==> src/rtl/sw_pkg.sv <==
// Shared defaults for the switch conditioning slice: channel count,
// debounce lengths, per-channel debounce state encoding and counter width rule.
package sw_pkg;

    localparam int unsigned N_SW_DEF     = 4;
    localparam int unsigned DEBOUNCE_DEF = 250000;
    localparam int unsigned DEBOUNCE_SIM = 4;

    typedef enum logic {
        ST_STABLE   = 1'b0,
        ST_COUNTING = 1'b1
    } sw_state_t;

    // Counter must be able to hold DEBOUNCE_CYCLES itself.
    function automatic int unsigned cnt_width(int unsigned d);
        return $clog2(d + 1);
    endfunction

endpackage

==> src/rtl/sw_conditioner_if.sv <==
// Switch bundle between the raw switch source (master) and the conditioner (slave).
interface sw_conditioner_if
    import sw_pkg::*;
#(
    parameter int unsigned N_SW = N_SW_DEF
) ();

    logic [N_SW-1:0]         sw_raw;
    logic [N_SW-1:0]         sw_clean;
    logic [N_SW-1:0]         sw_rise;
    logic                    sw_onehot;
    logic [$clog2(N_SW)-1:0] sw_code;

    modport master (
        output sw_raw,
        input  sw_clean, sw_rise, sw_onehot, sw_code
    );

    modport slave (
        input  sw_raw,
        output sw_clean, sw_rise, sw_onehot, sw_code
    );

endinterface

==> src/rtl/sw_debounce_ch.sv <==
// One switch channel: 2-flop synchronizer, bounded debounce counter and clean level.
// rise_raw flags the edge at which clean is about to go 0->1.
module sw_debounce_ch
    import sw_pkg::*;
#(
    parameter int unsigned DEBOUNCE_CYCLES = DEBOUNCE_DEF
) (
    input  logic clk,
    input  logic reset,
    input  logic raw,
    output logic clean,
    output logic rise_raw
);

    localparam int unsigned CW = cnt_width(DEBOUNCE_CYCLES);

    logic          sync1;
    logic          sync2;
    logic [CW-1:0] cnt;
    logic          done;
    sw_state_t     state;

    assign done     = (32'(cnt) + 32'd1) >= DEBOUNCE_CYCLES;
    assign rise_raw = sync2 & ~clean & done;

    always_ff @(posedge clk or negedge reset) begin
        if (!reset) begin
            sync1 <= 1'b0;
            sync2 <= 1'b0;
            cnt   <= '0;
            clean <= 1'b0;
            state <= ST_STABLE;
        end else begin
            sync1 <= raw;
            sync2 <= sync1;
            case (state)
                ST_STABLE: begin
                    if (sync2 != clean) begin
                        // A one-cycle debounce accepts on the first mismatch.
                        if (done) begin
                            clean <= ~clean;
                        end else begin
                            cnt   <= CW'(1);
                            state <= ST_COUNTING;
                        end
                    end
                end
                ST_COUNTING: begin
                    if (sync2 == clean) begin
                        cnt   <= '0;
                        state <= ST_STABLE;
                    end else if (done) begin
                        clean <= ~clean;
                        cnt   <= '0;
                        state <= ST_STABLE;
                    end else begin
                        cnt <= cnt + CW'(1);
                    end
                end
                default: begin
                    cnt   <= '0;
                    state <= ST_STABLE;
                end
            endcase
        end
    end

endmodule

==> src/rtl/sw_conditioner.sv <==
// Switch conditioner top: per-channel debounce, rise strobes and one-hot decode.
// Define SW_ONEHOT_GATE_EN to suppress rise strobes unless the clean levels are one-hot.
module sw_conditioner
    import sw_pkg::*;
#(
    parameter int unsigned N_SW            = N_SW_DEF,
    parameter int unsigned DEBOUNCE_CYCLES = DEBOUNCE_DEF
) (
    input  logic           clk,
    input  logic           reset,
    sw_conditioner_if.slave sw
);

    localparam int unsigned CODE_W = $clog2(N_SW);

    logic [N_SW-1:0]   clean_v;
    logic [N_SW-1:0]   rise_raw_v;
    logic [N_SW-1:0]   rise_q;
    logic              onehot;
    logic [CODE_W-1:0] code;

    for (genvar g = 0; g < N_SW; g++) begin : g_ch
        sw_debounce_ch #(
            .DEBOUNCE_CYCLES(DEBOUNCE_CYCLES)
        ) u_ch (
            .clk     (clk),
            .reset   (reset),
            .raw     (sw.sw_raw[g]),
            .clean   (clean_v[g]),
            .rise_raw(rise_raw_v[g])
        );
    end

    assign onehot = (clean_v != '0) && ((clean_v & (clean_v - N_SW'(1))) == '0);

    always_comb begin
        code = '0;
        for (int unsigned i = 0; i < N_SW; i++) begin
            if (onehot && clean_v[i]) begin
                code = CODE_W'(i);
            end
        end
    end

    always_ff @(posedge clk or negedge reset) begin
        if (!reset) begin
            rise_q <= '0;
        end else begin
            rise_q <= rise_raw_v;
        end
    end

    assign sw.sw_clean  = clean_v;
    assign sw.sw_onehot = onehot;
    assign sw.sw_code   = code;

`ifdef SW_ONEHOT_GATE_EN
    // rise_q lines up with the cycle in which the updated clean levels are visible,
    // so the one-hot decode of those levels masks it directly.
    assign sw.sw_rise = rise_q & {N_SW{onehot}};
`else
    assign sw.sw_rise = rise_q;
`endif

endmodule

==> src/flat_wrapper.sv <==
// flat-port wrapper written by rule: the top's interface ports become plain ports
module sw_conditioner_flat import sw_pkg::*;
#(
    parameter int unsigned N_SW            = N_SW_DEF,
    parameter int unsigned DEBOUNCE_CYCLES = DEBOUNCE_DEF
)
  (clk, reset, sw_sw_raw, sw_sw_clean, sw_sw_rise, sw_sw_onehot, sw_sw_code);
  sw_conditioner_if #(.N_SW(N_SW)) sw_i ();
  input  logic clk;
  input  logic reset;
  input wire logic [$bits(sw_i.sw_raw)-1:0] sw_sw_raw;
  output wire logic [$bits(sw_i.sw_clean)-1:0] sw_sw_clean;
  output wire logic [$bits(sw_i.sw_rise)-1:0] sw_sw_rise;
  output wire logic [$bits(sw_i.sw_onehot)-1:0] sw_sw_onehot;
  output wire logic [$bits(sw_i.sw_code)-1:0] sw_sw_code;
  assign sw_i.sw_raw = sw_sw_raw;
  assign sw_sw_clean = sw_i.sw_clean;
  assign sw_sw_rise = sw_i.sw_rise;
  assign sw_sw_onehot = sw_i.sw_onehot;
  assign sw_sw_code = sw_i.sw_code;
  sw_conditioner #(.N_SW(N_SW), .DEBOUNCE_CYCLES(DEBOUNCE_CYCLES)) u_core (.clk(clk), .reset(reset), .sw(sw_i));
endmodule
==> config.mk <==
export PLATFORM = ihp-sg13g2
export DESIGN_NAME = sw_conditioner_flat
export DESIGN_NICKNAME = d
export VERILOG_FILES = /design/src/rtl/sw_pkg.sv /design/src/rtl/sw_conditioner_if.sv /design/src/rtl/sw_debounce_ch.sv /design/src/rtl/sw_conditioner.sv /design/src/flat_wrapper.sv
export SDC_FILE = /design/constraint.sdc
export NUM_CORES = 1
export LEC_CHECK = 0
export BUFFER_PORTS_ARGS = -buffer_cell sg13g2_buf_2
export CORE_MARGIN = 20
export CORE_UTILIZATION = 66
export CTS_CLUSTER_SIZE = 7
export DETAILED_ROUTE_END_ITERATION = 7
export GPL_TIMING_DRIVEN = 0
export PLACE_DENSITY = 0.85
export SLEW_MARGIN = 10
export SYNTH_ARGS = -nofsm -noshare
export SYNTH_HDL_FRONTEND = slang
export SYNTH_SLANG_ARGS = --single-unit
==> constraint.sdc <==
create_clock -name clk -period 2.07 [get_ports clk]
set_input_delay 0.1035 -clock clk [delete_from_list [all_inputs] [get_ports clk]]
set_output_delay 0.1035 -clock clk [all_outputs]
set_load 0.01 [all_outputs]
==> metrics.txt <==
status=complete, but fails checks; failing checks=fanout limit; Max FO, Critical Path=8; XOR/XNOR Fraction of Synth Area=0.0322; post-synthesis compound-gate area fraction=0.112; Worst Setup End Kind=register; relative slew slack=0.866; ANT cells=0; Starting Density=0.700; Post-synth top flop=dfrbpq_1; layout cell share with drive strength beyond 1=0.0993; synthesis-to-finish area growth=9.90%; clock sinks=92; layout net count=689; clock share of power=0.281; Final TNS setup=0 ns; max-cap violations=0; first-pass GRT wire length=27300 µm; DR iter-0 viols=312; CTS buffer count=17; Max clock buf depth=2; tap cells=0; Power Dens Cells=350 nW/µm²; top sig layer=Metal5; R2R Path Start=u_core.g_ch[3].u_ch.cnt[0]$_DFFE_PN0P_; WP data required=2.28 ns; CTS root buffer=buf_4; Least-Margin Pin Slew=0.336 ns; Setup-failing EPs final=0; Vias/cell=6.92; min-delay worst type=input pin to asynchronous set/reset pin; Crit path arrival time=2.06 ns; top post-synthesis cells by count=92 x dfrbpq_1, 73 x nand3_1, 68 x o21ai_1; gr usage total=0.0886; CTS tree=done; yosys warns=1; syn avg cell area=15.7 µm²; Inst Count DP=656; simple-gate share of the synthesized area=0.288; core area=13500 µm²; most instantiated library cell after synthesis=dfrbpq_1; vias in the first global route=4515; P_leak=258 nW; Cell Int Power=0.00308 W; final hold vios=0; fin. max-slew vios=0; syn_nets=607; total grt overflow=0; wire length on Metal2=8750 µm; Metal3 wire len=6710 µm; Final Skew=0.00610 ns; most area-hungry cell type in the Yosys netlist=dfrbpq_1; Seq/Total Area, Yosys=0.477; r2r setup slk=0.22 ns; Peak VDD IR=7.65 mV; port bufs=16; Placer Congestion=0.505; Logic pwr share=0.047; DRC viols=0; sequential share of power=0.672; hold slack=0.156 ns; period utilization=0.894; H-tree Lvls=4; main combinational cell family by area after synthesis=simple AND/OR/NAND/NOR gates; chip width=160 µm; main area contributors after synthesis=dfrbpq_1 48%, nand3_1 7.0%, o21ai_1 6.5%; Layout Cells excl Fill=685; Netlist cell types=35; multiplexer share of the synthesized area=0.00960; Top Ports=17; CP Launch Type=register; WS Path Type=register to register; P_sw=0.000558 W; Worst-Skew Late Latency=0.34 ns; crit path launch=u_core.g_ch[3].u_ch.cnt[0]$_DFFE_PN0P_; clock slew at reported path FFs=0.04 ns; wire per inst=24.1 µm; initial antenna violation count=0; largest net degree at the start of global routing=17; cell count after synthesis=601; DP HPWL=12200 µm; Synth Register Bits=92; antenna viol nets, final=0; Crit-path slowest cell=dfrbpq_1; max-fanout violation count=1; area share of the largest cell type after synthesis=0.477; Die Area=25500 µm²; Tmin final=1.85 ns; Max Fclk=0.541 GHz; Max stage delay on crit path=0.22 ns; Post-Route WL=16500 µm; Metal4 wire length=1050 µm; via count=4738; Sw Share=0.153; Netlist Area Pre-Place=9450 µm²; worst-path cell chain=and4_1 > buf_2 > buf_1 > o21ai_1 > a21oi_2 > nor2_1 > buf_2 > buf_1 > buf_2 > buf_1 > nand4_1 > o21ai_1; post-route cell area=10400 µm²; RSZ-0062 raised after global routing=false; CTS resizes=0; placed cell area=9880 µm²; Die H=160 µm; Pre-antenna DRT Iters=4; Rows=30
## state kept, by name (all words and copies together), names as in the netlist
register,count
u_core.g_ch.u_ch.clean,4
u_core.g_ch.u_ch.cnt,72
u_core.sw.sw_rise,4
u_core.g_ch.u_ch.state,4
u_core.g_ch.u_ch.sync2,4
u_core.g_ch.u_ch.sync1,4
## metrics by stage
step	power, W	setup slack [ns]	util
after floorplan	0.00256	0.720	-
after global placement	0.00261	0.597	0.711
after detailed placement	0.00263	0.204	0.732
after CTS	0.00365	0.197	0.767
after global routing	0.00372	0.0271	0.770
final	0.00364	0.220	0.770
## path summary, 6_finish.rpt
check | end | cells past startpoint
min reg2reg | u_core.g_ch[0].u_ch.sync2$_DFF_PN0_ | 0
max in group asynchronous | u_core.g_ch[0].u_ch.cnt[5]$_DFFE_PN0P_ | 4
max reg2reg | u_core.g_ch[3].u_ch.cnt[17]$_DFFE_PN0P_ | 12
min | u_core.g_ch[0].u_ch.cnt[16]$_DFFE_PN0P_ | 2
max | u_core.g_ch[3].u_ch.cnt[17]$_DFFE_PN0P_ | 12
min in group clk | u_core.g_ch[0].u_ch.sync2$_DFF_PN0_ | 0
## worst max-delay path, delay by kind of cell, from the launching register on
kind / cells / cell delay (ns)
AOI/OAI and AO/OA: 3 / 0.36
buffers and inverters: 6 / 0.80
and+or+nand+nor: 3 / 0.35
DFF: 1 / 0.22
## logic make-up (layout without fill, tap and decap cells)
group / after synthesis / count (layout)
multiplexers: 5 / 5
buffers and inverters: 93 / 177
flip-flops: 92 / 92
AND/OR/NAND/NOR: 281 / 281
XOR/XNOR: 21 / 21
AO/OA/AOI/OAI: 109 / 109
## area by class of cell
cell class	instances	area (µm²)
sequential	92	4510
clock buffer	17	392
buffer	52	543
clock inverter	4	21.8
fill	561	3110
timing repair buffer	63	523
multi-input combinational	416	4170
inverter	41	236
## cell usage in the layout, fill, tap and decap left out, types with 10 or more instances in the layout
| master | n |
|---|---|
| dfrbpq_1 | 92 |
| nand3_1 | 73 |
| buf_1 | 70 |
| o21ai_1 | 68 |
| nand2_1 | 67 |
| inv_1 | 44 |
| buf_2 | 33 |
| nand4_1 | 33 |
| a21oi_1 | 26 |
| buf_8 | 21 |
| nor3_1 | 18 |
| xnor2_1 | 15 |
| or4_1 | 15 |
| and4_1 | 13 |
| and2_1 | 12 |
| nand3b_1 | 10 |
## power groups by stage
stage,combinational (W),sequential [W],clock (W)
after floorplan,0.0000978,0.00247,0
after global placement,0.000142,0.00247,0
after detailed placement,0.000165,0.00247,0
after CTS,0.000172,0.00244,0.00104
after global routing,0.000190,0.00244,0.00109
final,0.000173,0.00244,0.00102
## metal layers
metal,up-vias,global-route usage
Metal2,2162,0.236
Metal3,229,0.128
Metal5,-,0
Metal1,2343,-
Metal4,4,0.00284
## repair_timing
item,4_1_cts,5_1_grt
hold buffers,4,0
setup endpoints to repair,0,2
hold endpoints to repair,4,0
setup buffers,0,4
(Power assumes the default switching activity.)
